==> src/rtl/subneg_loader.sv <==
// Program loader for the subneg CPU: synchronises a slow strobe/data pin interface,
// writes words sequentially into memory and holds/restarts the CPU around the load.
module subneg_loader #(
   parameter int unsigned WORD_W = 5,
   parameter int unsigned ADDR_W = 5,
   parameter int unsigned DEPTH  = 22
) (
   input  logic              clk_i,
   input  logic              reset_i,
   input  logic              load_req_i,
   input  logic              strb_i,
   input  logic [WORD_W-1:0] din_i,
   output logic              mem_we_o,
   output logic [ADDR_W-1:0] mem_addr_o,
   output logic [WORD_W-1:0] mem_wdata_o,
   output logic              cpu_run_o,
   output logic              cpu_restart_o,
   output logic [7:0]        status_o
);

   localparam int unsigned CNT_W = $clog2(DEPTH + 1);

   typedef enum logic [1:0] {
      ST_RUN  = 2'd0,
      ST_LOAD = 2'd1,
      ST_DONE = 2'd2
   } state_t;

   state_t              state_q;
   logic [CNT_W-1:0]    count_q;
   logic                overflow_q;

   logic                lr_s1_q, lr_s2_q, lr_s3_q;
   logic                st_s1_q, st_s2_q, st_s3_q;
   logic [WORD_W-1:0]   din_s1_q, din_s2_q;

   logic                strb_ev;
   logic                lr_rise;
   logic                lr_fall;
   logic                last_word;
   logic                room;

   assign strb_ev   = st_s2_q & ~st_s3_q;
   assign lr_rise   = lr_s2_q & ~lr_s3_q;
   assign lr_fall   = ~lr_s2_q & lr_s3_q;
   assign last_word = (count_q == CNT_W'(DEPTH - 1));
   assign room      = (count_q < CNT_W'(DEPTH));

   // status is a plain concatenation of registers, so it carries no input-to-output path
   assign status_o = {state_q, overflow_q, 5'(count_q)};

   always_ff @(posedge clk_i) begin
      if (reset_i) begin
         state_q       <= ST_RUN;
         count_q       <= '0;
         overflow_q    <= 1'b0;
         mem_we_o      <= 1'b0;
         mem_addr_o    <= '0;
         mem_wdata_o   <= '0;
         cpu_run_o     <= 1'b1;
         cpu_restart_o <= 1'b0;
         lr_s1_q       <= 1'b0;
         lr_s2_q       <= 1'b0;
         lr_s3_q       <= 1'b0;
         st_s1_q       <= 1'b0;
         st_s2_q       <= 1'b0;
         st_s3_q       <= 1'b0;
         din_s1_q      <= '0;
         din_s2_q      <= '0;
      end else begin
         lr_s1_q  <= load_req_i;
         lr_s2_q  <= lr_s1_q;
         lr_s3_q  <= lr_s2_q;
         st_s1_q  <= strb_i;
         st_s2_q  <= st_s1_q;
         st_s3_q  <= st_s2_q;
         din_s1_q <= din_i;
         din_s2_q <= din_s1_q;

         mem_we_o      <= 1'b0;
         cpu_restart_o <= 1'b0;

         case (state_q)
            ST_RUN: begin
               cpu_run_o <= 1'b1;
               if (lr_rise) begin
                  state_q    <= ST_LOAD;
                  cpu_run_o  <= 1'b0;
                  count_q    <= '0;
                  overflow_q <= 1'b0;
               end
            end
            ST_LOAD: begin
               cpu_run_o <= 1'b0;
               if (strb_ev && room) begin
                  mem_we_o    <= 1'b1;
                  mem_addr_o  <= ADDR_W'(count_q);
                  mem_wdata_o <= din_s2_q;
                  count_q     <= count_q + CNT_W'(1);
               end
               // a coincident strobe is written above before leaving
               if (lr_fall || (strb_ev && last_word)) begin
                  state_q <= ST_DONE;
               end
            end
            ST_DONE: begin
               cpu_run_o     <= 1'b0;
               cpu_restart_o <= 1'b1;
               state_q       <= ST_RUN;
               if (strb_ev) begin
                  overflow_q <= 1'b1;
               end
            end
            default: begin
               state_q   <= ST_RUN;
               cpu_run_o <= 1'b1;
            end
         endcase
      end
   end

endmodule
==> config.mk <==
export PLATFORM = asap7
export DESIGN_NAME = subneg_loader
export DESIGN_NICKNAME = d
export VERILOG_FILES = /design/src/rtl/subneg_loader.sv
export SDC_FILE = /design/constraint.sdc
export NUM_CORES = 1
export LEC_CHECK = 0
export BUFFER_PORTS_ARGS = -buffer_cell BUFx3_ASAP7_75t_R
export CAP_MARGIN = 5
export CORE_MARGIN = 1
export CORE_UTILIZATION = 45
export CORNER = TC
export CTS_BUF_LIST = BUFx8_ASAP7_75t_R
export DETAILED_ROUTE_END_ITERATION = 16
export GPL_TIMING_DRIVEN = 1
export MAX_ROUTING_LAYER = M5
export PLACE_DENSITY = 0.7
export SLEW_MARGIN = 10
export SYNTH_ARGS = -nofsm -noshare
export SYNTH_HDL_FRONTEND = slang
export SYNTH_SLANG_ARGS = --single-unit
==> constraint.sdc <==
# times in ps, capacitances in fF
create_clock -name clk_i -period 210 [get_ports clk_i]
set_input_delay 52.5 -clock clk_i [delete_from_list [all_inputs] [get_ports clk_i]]
set_output_delay 52.5 -clock clk_i [all_outputs]
set_load 5 [all_outputs]
==> impl_metrics.toml, run 1 <==
[run_status]
outcome = "complete, but fails checks"
failed_checks = "setup timing"

[detailed_routing]
routed_wirelength_um = 382
detailedRoute.firstIterationViolations = 25
drt-m2-wl_um = 137
routedWlPerCell_um = 1.420
via_per_inst = 5.524
vias_after_detailed_routing = 1486
firstDrtPassIters = 2
m3_wirelength_um = 193
post-route-drc-count = 0
route.antenna.remaining_nets = 0
routed-wl-m4_um = 32

[setup_path]
critical_path.cell_chain = "BUFx3 > BUFx6f > INVx3 > BUFx6f"
timing.critical_path.fanout_max = 2
worst_path_most_repeated_cell = "BUFx6f_ASAP7_75t_R"
crit-reg2reg-capture = "count_q[3]"
worst_setup_path_startpoint = "count_q[1]"
critPathCaptureType = "primary output"
critical_path.reg2reg.startpoint = "count_q[1]"
rr_worst_depth = 5
crit_path_class = "reg2out"
cpMaxStageDelayCell = "DFFHQNx1_ASAP7_75t_R"
worst-endpoint-required_ps = 158
rrSetupSlack_ps = -8
worst_ep_arrival_time_ps = 169
path_delay_family = "buffers and inverters"
crit_path_start_kind = "flip-flop"
timing.critical_path.buf_inv = 4
timing.critical_path.slowest_cell_delay_ps = 55

[synth]
dominantRegCellSynth = "DFFHQNx1_ASAP7_75t_R"
synth-seq-cells = 37
synthArstFlopShare_pct = 0
post_synth_instance_area_um2 = 21.49
synthCells = 153
post-synth-top-area-fraction_pct = 50.20
ys.warnings.count = 1
post_synth_main_area_contributors = "DFFHQNx1_ASAP7_75t_R 50%, INVx1_ASAP7_75t_R 6.5%, OA211x2_ASAP7_75t_R 4.9%, NOR2x1_ASAP7_75t_R 4.1%, AND2x2_ASAP7_75t_R 3.7%"
synth_cell_type_count = 29
synth_top_area_cell = "DFFHQNx1_ASAP7_75t_R"
post-synth-top-count-cell = "DFFHQNx1_ASAP7_75t_R"
synth_top_cells_by_count = "37 x DFFHQNx1_ASAP7_75t_R, 32 x INVx1_ASAP7_75t_R, 10 x NOR2x1_ASAP7_75t_R"
syn_area_per_cell_um2 = 0.1405
postSynthNetCount = 162
seq_area_frac_synth_pct = 50.20

[layout]
final_area_um2 = 30.27
antenna_cells = 0
nNetsFinal = 227
fillerInstances = 210
drive_gt1_share_pct = 52.05
area_delta_synth_final_pct = 40.84

[clock_network]
clock_tree.buffer_depth = 2
holdBufCountCts = 0
clock_latency_ps = 47
tritoncts_buffer_count = 5
tritoncts = "done"
clk_pin_slew_worst_paths_ps = 15
ctsRootBufferMaster = "BUFx8_ASAP7_75t_R"
numClockSinks = 37
cts.htree.levels = 2

[sta]
finalSetupViolations = 8
timing.final.crit_share_pct = 105.2
setup_slack_ps = -11.00
finalCriticalPeriod_ps = 221.0
final-max-slew-violation-count = 0
grt_setup_unrepaired = "yes"
finClkSkew_ps = 1.761
timing_hold_violations_final = 0
tightest_slew_ps = 77.49
max_freq_ghz = 4.525
slew_headroom_pct = 75.79

[min_path]
min_delay_path_depth = 2
hp-class = "in2reg"
hold_path_end = "st_s1_q"
min_from = "strb_i"

[global_route]
groute.usage.overall_pct = 8.128
via_count_of_the_first_global_routing_pass = 1422
pin_count_of_the_biggest_net_entering_global_routing = 13
grt_pass1_wl_um = 612
grt-ovfl-total = 0

[power]
leakage_uw = 0.03549
power.density_cell_area_nw_per_um2 = 13960
peak_supply_drop_v = 0.003546

[floorplan]
placementRows = 25
design.die.area_um2 = 79.39
die_width_um = 8.910
placeable_core_region_um2 = 46.29
io_pins = 30
start_util_pct = 46.43
fp.dieH_um = 8.910

[placement]
final_weighted_congestion_in_routability_driven_placement = 0.5505
postPlaceCellArea_um2 = 26.40
count_of_buffers_inserted_at_the_top_level_ports = 29
dp_hpwl_um = 277.7
placement.setup.worst_slack_ps = -21.44

[job]
maxCapViolations = 0
-- cell families after synthesis --
| kind of cell | after synthesis | share of synthesized area, % |
|---|---|---|
| simple gates | 42 | 19.20 |
| compound gates | 32 | 19.47 |
| flops | 37 | 50.20 |
| buf+inv | 42 | 11.13 |
-- worst max-delay path by stage --
stage / cells after the start / slack, ps / end
final: 4 / -11 / status_o[1]
after global routing: 4 / -15 / status_o[1]
after CTS: 4 / -10 / status_o[1]
after detailed placement: 5 / -21 / count_q[1]
after global placement: 5 / -19 / count_q[1]
after floorplan: 5 / -25 / count_q[4]
-- layout by cell type (no fill, tap or decap), types with 3 or more instances in the layout --
| master | instances |
|---|---|
| NOR2x1_ASAP7_75t_R | 10 |
| OR3x1_ASAP7_75t_R | 3 |
| INVx1_ASAP7_75t_R | 27 |
| AOI221x1_ASAP7_75t_R | 3 |
| DFFHQNx1_ASAP7_75t_R | 36 |
| AOI211x1_ASAP7_75t_R | 3 |
| INVx3_ASAP7_75t_R | 5 |
| BUFx8_ASAP7_75t_R | 6 |
| BUFx3_ASAP7_75t_R | 51 |
| OA211x2_ASAP7_75t_R | 9 |
| NAND2x1_ASAP7_75t_R | 4 |
| AND2x2_ASAP7_75t_R | 9 |
| AO21x1_ASAP7_75t_R | 9 |
| OR2x2_ASAP7_75t_R | 4 |
| AND3x2_ASAP7_75t_R | 3 |
| BUFx6f_ASAP7_75t_R | 14 |
-- worst register-to-register path, stage delays in order (launching register included) --
cell and delay, ps:
DFFHQNx1_ASAP7_75t_R 55, BUFx3_ASAP7_75t_R 25, OR3x2_ASAP7_75t_R 45, AO31x2_ASAP7_75t_R 27, OA211x2_ASAP7_75t_R 36, OAI22x1_ASAP7_75t_R 16
-- metrics by stage --
step | TNS, ps | utilization, % | instances | power [uW] | hold slack, ps
finish | -29.07 | 65.39 | 269 | 422.5 | 22.78
global route | -108.7 | 65.39 | 269 | 431.6 | 20.80
CTS | -20.08 | 63.40 | 262 | 422.8 | 22.26
detailed placement | -161.9 | 57.04 | 242 | 255.7 | 49.08
global placement | -136.1 | 57.04 | 242 | 255.2 | 48.89
floorplan | -145.5 | - | 153 | 244.7 | 48.86
-- layer usage --
| metal | part of all wire (%) | track usage, % |
|---|---|---|
| M7 | 0 | - |
| M4 | 8.4 | 2.781 |
| M6 | 0 | - |
| M2 | 36 | 11.96 |
| M5 | 4.7 | 3.022 |
| M3 | 51 | 12.74 |
-- flip-flops by register name (all words and copies together) (netlist names) --
| signal | cells |
|---|---|
| cpu_run_o | 1 |
| lr_s2_q | 1 |
| lr_s1_q | 1 |
| din_s1_q | 5 |
| st_s3_q | 1 |
| mem_addr_o | 5 |
| mem_we_o | 1 |
| state_q | 2 |
| mem_wdata_o | 5 |
| din_s2_q | 5 |
| count_q | 5 |
| st_s2_q | 1 |
| overflow_q | 1 |
| st_s1_q | 1 |
| cpu_restart_o | 1 |
| lr_s3_q | 1 |
-- area by class of cell --
| type | instances | area (um2) | share of cell area, % |
|---|---|---|---|
| multi-input combinational | 75 | 8.427 | 27.84 |
| tap | 50 | 1.458 | 4.817 |
| sequential | 37 | 10.80 | 35.69 |
| clock inverter | 2 | 0.1166 | 0.3854 |
| clock buffer | 6 | 1.050 | 3.468 |
| timing repair buffer | 66 | 6.765 | 22.35 |
| inverter | 33 | 1.648 | 5.443 |
-- repair_timing --
item / CTS / global route
gates cloned: 0 / 1
setup buffers: 12 / 6
endpoints found under the setup margin: 17 / 19
gates resized for setup: 29 / 6
pin swaps: 7 / 5
-- report_power, final --
part | internal [uW] | leakage, uW | total [uW] | switching (uW)
logic | 18.7 | 0.0257 | 35.7 | 17.0
registers | 215 | 0.00826 | 218 | 2.75
clock network | 99.5 | 0.00153 | 169 | 69.2
total | 334 | 0.0355 | 423 | 89.0
(Power assumes the default switching activity.)
==> inputs of run 2 (changes only) <==
Settings changed: ABC_AREA set to 1, CELL_PAD_IN_SITES_DETAIL_PLACEMENT set to 1, CELL_PAD_IN_SITES_GLOBAL_PLACEMENT set to 1, CORE_UTILIZATION 45 to 41, PLACE_DENSITY 0.7 to 0.76.
==> run 2 against run 1 <==
- the flow still finishes with violations (setup timing)
- synthesized cell count rose by 7.2%
- largest power group unchanged
- largest cell class unchanged
- sequential power barely moved
- register-to-register slack improved by 7 ps
- critical path type unchanged
- clock skew rose by 0.080 ps
- combinational power rose by 21%
- wire length rose by 5.2%
- total power fell by 1.7%
- flip-flop and latch count did not move
==> impl_metrics.toml, run 2 <==
[run_status]
outcome = "complete, but fails checks"
failed_checks = "setup timing"

[floorplan]
start_util_pct = 41.64
placementRows = 27
fp.dieH_um = 9.373
io_pins = 30
design.die.area_um2 = 87.85
die_width_um = 9.373
placeable_core_region_um2 = 53.54

[clock_network]
clk_pin_slew_worst_paths_ps = 15
tritoncts_buffer_count = 5
holdBufCountCts = 0
numClockSinks = 37
cts.htree.levels = 2
clock_latency_ps = 47
clock_tree.buffer_depth = 2
tritoncts = "done"
ctsRootBufferMaster = "BUFx8_ASAP7_75t_R"

[detailed_routing]
route.antenna.remaining_nets = 0
vias_after_detailed_routing = 1429
detailedRoute.firstIterationViolations = 36
firstDrtPassIters = 3
via_per_inst = 5.140
post-route-drc-count = 0
routedWlPerCell_um = 1.446
routed_wirelength_um = 402

[sta]
tightest_slew_ps = 55.35
timing.final.crit_share_pct = 100.3
setup_slack_ps = -0.7273
slew_headroom_pct = 82.70
timing_hold_violations_final = 0
finalSetupViolations = 2
finalCriticalPeriod_ps = 210.7
max_freq_ghz = 4.745
final-max-slew-violation-count = 0
final.hold.worst_slack_ps = 24.25
finClkSkew_ps = 1.841
grt_setup_unrepaired = "yes"

[setup_path]
crit_path_class = "reg2out"
worst-endpoint-required_ps = 158
crit_path_start_kind = "flip-flop"
timing.critical_path.slowest_cell_delay_ps = 55
critical_path.cell_chain = "BUFx3 > INVx4 > BUFx6f"
timing.critical_path.fanout_max = 3
worst_ep_arrival_time_ps = 158
worst_setup_path_startpoint = "count_q[3]"
timing.critical_path.buf_inv = 3
critPathCaptureType = "primary output"
crit-reg2reg-capture = "count_q[0]"
cpMaxStageDelayCell = "DFFHQNx1_ASAP7_75t_R"
rr_worst_depth = 6
critical_path.reg2reg.startpoint = "count_q[1]"
path_delay_family = "flip-flops"
worstSetupPathDepth = 3
setup.worst_path.end = "status_o[3]"
rrSetupSlack_ps = -0.5

[layout]
drive_gt1_share_pct = 43.75
final_cell_count_no_fill = 278
mostFrequentLayoutCells = "50 x BUFx3_ASAP7_75t_R, 37 x DFFHQNx1_ASAP7_75t_R, 22 x NOR2x1_ASAP7_75t_R"
area_delta_synth_final_pct = 35.25
antenna_cells = 0
nNetsFinal = 233
layout_commonest_cell = "BUFx3_ASAP7_75t_R"

[synth]
main_combinational_cell_family_by_area_after_synthesis = "simple AND/OR/NAND/NOR gates"
post_synth_instance_area_um2 = 22.29
ys.warnings.count = 1
synth_xor_xnor_area_share_pct = 0
seq_area_frac_synth_pct = 48.40
dominantRegCellSynth = "DFFHQNx1_ASAP7_75t_R"
post-synth-top-area-fraction_pct = 48.40
synthArstFlopShare_pct = 0
post-synth-top-count-cell = "DFFHQNx1_ASAP7_75t_R"
syn_area_per_cell_um2 = 0.1359
synthCells = 164
postSynthNetCount = 173
adder_cell_share_of_the_synthesized_area_pct = 0
synth_top_cells_by_count = "37 x DFFHQNx1_ASAP7_75t_R, 23 x INVx1_ASAP7_75t_R, 22 x NOR2x1_ASAP7_75t_R"
synth_cell_type_count = 22
synth_top_area_cell = "DFFHQNx1_ASAP7_75t_R"
post_synth_main_area_contributors = "DFFHQNx1_ASAP7_75t_R 48%, NOR2x1_ASAP7_75t_R 8.6%, AOI21x1_ASAP7_75t_R 5.8%, OAI21x1_ASAP7_75t_R 5.2%, INVx1_ASAP7_75t_R 4.5%"
synth_compound_area_share_pct = 17.40
synth-seq-cells = 37
yosys.area_share.simple_pct = 25.96

[job]
maxCapViolations = 0

[global_route]
via_count_of_the_first_global_routing_pass = 1495
grt-ovfl-total = 0
groute.usage.overall_pct = 8.011
grt_pass1_wl_um = 677
pin_count_of_the_biggest_net_entering_global_routing = 23

[min_path]
hp-class = "in2reg"
min_from = "strb_i"

[power]
leakage_uw = 0.03234
fin_total_pwr_uw = 415.2
peak_supply_drop_v = 0.004023
power.density_cell_area_nw_per_um2 = 13770

[placement]
dp_hpwl_um = 304.7
place.detailed.instances = 256
count_of_buffers_inserted_at_the_top_level_ports = 29
final_weighted_congestion_in_routability_driven_placement = 0.5509
-- run 2: changes by cell type in the layout (fill, tap and decap cells not counted), moves of 4 or more --
cell,change
NOR2x2_ASAP7_75t_R,+5
NOR2x1_ASAP7_75t_R,+12
OAI21x1_ASAP7_75t_R,+10
INVx1_ASAP7_75t_R,-9
BUFx6f_ASAP7_75t_R,-6
AO21x2_ASAP7_75t_R,+5
AOI21x1_ASAP7_75t_R,+10
OA211x2_ASAP7_75t_R,-9
AND3x1_ASAP7_75t_R,+6
OR2x2_ASAP7_75t_R,-4
-- run 2: what timing repair did --
item / 4_1_cts / 5_1_grt
endpoints found under the setup margin: 6 / 21
endpoints found under the hold margin: 0 / 0
resized for setup: 17 / 5
pin swaps: 1 / 6
setup buffers: 9 / 6
-- run 2: how the worst min path moves through the flow --
stage,end,slack (ps),cells after the start
3_5_place_dp,st_s2_q,50,1
5_1_grt,din_s1_q[2],23,2
3_3_place_gp,lr_s2_q,49,1
2_1_floorplan,din_s2_q[0],49,1
6_report,st_s1_q,24,2
4_1_cts,din_s1_q[2],24,2
-- run 2: metal layers --
metal / routed length, um / track usage [%] / part of all wire, % / up-vias
M1: - / - / - / 627
M2: 165 / 12.89 / 41 / 723
M3: 193 / 12.40 / 48 / 61
M4: 27 / 2.533 / 6.7 / 18
M5: 16 / 2.109 / 4.0 / 0
M6: 0 / - / 0 / 0
M7: 0 / - / 0 / -
-- run 2: layout make-up --
cell class                 instances  area, um2
fill                             384      23.39
sequential                        37      10.79
tap                               54      1.575
clock buffer                       5     0.8748
multi-input combinational         94      9.667
timing repair buffer              59      5.657
clock inverter                     2     0.1312
inverter                          27      1.458
-- run 2: through the flow --
| stage | instance area (um2) | worst slack, ps | utilization [%] | setup TNS, ps |
|---|---|---|---|---|
| after floorplan | 22.34 | -16.15 | - | -107.8 |
| after global placement | 27.35 | 6.946 | 51.09 | 0 |
| after detailed placement | 27.35 | -0.6190 | 51.09 | -0.6190 |
| after CTS | 29.50 | -1.882 | 55.09 | -1.955 |
| after global routing | 30.15 | -9.382 | 56.32 | -88.55 |
| final | 30.15 | -0.7273 | 56.32 | -1.234 |
-- run 2: report_power, final --
part,total (uW),internal (uW),switching (uW)
Clock,153,84.1,68.9
Combinational,43.1,19.8,23.2
Sequential,219,216,3.29
Total,415,320,95.4
-- run 2: kinds of logic after synthesis --
family                 after synthesis
DFF                                 37
AOI/OAI and AO/OA                   35
and+or+nand+nor                     59
buffers and inverters               33
==> inputs of run 3 (changes only) <==
Settings changed: BUFFER_PORTS_ARGS -buffer_cell BUFx3_ASAP7_75t_R to unset, CORE_UTILIZATION 41 to 45, DONT_BUFFER_PORTS set to 1, PLACE_DENSITY 0.76 to 0.75, SKIP_LAST_GASP set to 1.
==> run 3 against run 2 <==
- non-clock buffer count fell by 21
- hold slack worse by 16 ps
- highest routed layer unchanged
- the run still ends with setup timing unresolved
- critical endpoint is now status_o[7]
- via count increased by 0.42%
==> impl_metrics.toml, run 3 (synthesized netlist as in run 2, its figures left out) <==
[sta]
timing.final.crit_share_pct = 102.5
tightest_slew_ps = 57.84
max_freq_ghz = 4.645
slew_headroom_pct = 81.93
timing_hold_violations_final = 0
final-max-slew-violation-count = 0
finalCriticalPeriod_ps = 215.3
setup_slack_ps = -5.276
grt_setup_unrepaired = "yes"
final.hold.worst_slack_ps = 7.892
finClkSkew_ps = 2.459
finalSetupViolations = 3

[setup_path]
worst_ep_arrival_time_ps = 163
critPathCaptureType = "primary output"
timing.critical_path.fanout_max = 3
crit_path_start_kind = "flip-flop"
crit_path_class = "reg2out"
worst-endpoint-required_ps = 158

[detailed_routing]
routed_wirelength_um = 444
firstDrtPassIters = 3
route.antenna.remaining_nets = 0
m3_wirelength_um = 221
vias_after_detailed_routing = 1435
max_layer_used = "M5"
drt-m2-wl_um = 166
via_per_inst = 5.650
routed-wl-m4_um = 40
detailedRoute.firstIterationViolations = 7
routedWlPerCell_um = 1.748
post-route-drc-count = 0

[clock_network]
cts.htree.levels = 2
ctsRootBufferMaster = "BUFx8_ASAP7_75t_R"
numClockSinks = 37
clk_pin_slew_worst_paths_ps = 16
tritoncts_buffer_count = 5
clock_tree.buffer_depth = 2
tritoncts = "done"
clock_latency_ps = 47

[global_route]
pin_count_of_the_biggest_net_entering_global_routing = 15
grt_pass1_wl_um = 689
grt-ovfl-total = 0
groute.usage.overall_pct = 9.211
via_count_of_the_first_global_routing_pass = 1498

[layout]
regArea_um2 = 10.79
mostFrequentLayoutCells = "37 x DFFHQNx1_ASAP7_75t_R, 30 x BUFx3_ASAP7_75t_R, 22 x NOR2x1_ASAP7_75t_R"
area_delta_synth_final_pct = 25.38
antenna_cells = 0
layout_commonest_cell = "DFFHQNx1_ASAP7_75t_R"
final_cell_count_no_fill = 254
fillerInstances = 347
multi_input_combinational_cell_area_um2 = 9.667
nNetsFinal = 212
drive_gt1_share_pct = 37.75
final_core_utilization_pct = 59.44

[floorplan]
die_width_um = 9.038
fp.dieH_um = 9.038
design.die.area_um2 = 81.69
io_pins = 30
start_util_pct = 47.41
placementRows = 25
placeable_core_region_um2 = 47.02

[placement]
final_weighted_congestion_in_routability_driven_placement = 0.5525
count_of_buffers_inserted_at_the_top_level_ports = 0
place.detailed.instances = 228
dp_hpwl_um = 283.8

[power]
leakage_uw = 0.02814
peak_supply_drop_v = 0.003871
power.density_cell_area_nw_per_um2 = 14800

[min_path]
hp-class = "in2reg"

[run_status]
failed_checks = "setup timing"
outcome = "complete, but fails checks"

[job]
maxCapViolations = 0
[run 3: changes by cell type in the layout (fill, tap and decap cells not counted), sizes merged]
cell	previous run	this run
BUF	64	43
INV	29	30
[run 3: final timing paths]
path | from | to | slack [ps] | depth (start not counted)
max reg2reg | state_q[0] | count_q[0] | 0 | 5
min reg2reg | din_s1_q[1] | din_s2_q[1] | 49 | 1
max | state_q[1] | status_o[7] | -5 | 2
min | din_i[3] | din_s1_q[3] | 8 | 1
[run 3: worst max-delay path, cell delays in order (launching register included)]
cell and delay (ps):
DFFHQNx1_ASAP7_75t_R 66, INVx1_ASAP7_75t_R 21, BUFx3_ASAP7_75t_R 28
[run 3: layout make-up]
type                       instances  share of cell area [%]
clock inverter                     3                  0.7303
clock buffer                       5                   3.130
tap                               50                   5.216
inverter                          27                   5.060
sequential                        37                   38.60
timing repair buffer              38                   12.68
multi-input combinational         94                   34.59
[run 3: what timing repair did]
item / 4_1_cts / 5_1_grt
pin swaps: 1 / 4
endpoints found under the setup margin: 6 / 17
setup buffers: 9 / 6
hold buffers: 3 / 0
gates resized for setup: 11 / 5
endpoints found under the hold margin: 6 / 0
[run 3: routing by layer]
| layer | track usage [%] | vias to the layer above |
|---|---|---|
| M1 | - | 586 |
| M2 | 14.27 | 762 |
| M3 | 14.41 | 70 |
| M4 | 3.125 | 17 |
| M5 | 2.672 | 0 |
| M6 | - | 0 |
| M7 | - | - |
[run 3: metrics by stage]
stage                     area, um2  TNS [ps]  setup slack, ps  total power [uW]
after floorplan               22.34    -107.8           -16.15             252.2
after global placement        24.96         0            7.494             255.2
after detailed placement      24.96    -1.278           -1.278             255.7
after CTS                     27.31    -15.42           -8.671             415.7
after global routing          27.95    -36.79           -9.716             422.9
final                         27.95    -8.915           -5.276             413.7
[run 3: power by group]
group	switching (uW)	total [uW]	internal, uW
Sequential	3.30	219	216
Clock	72.9	159	85.9
Combinational	21.6	36.0	14.4
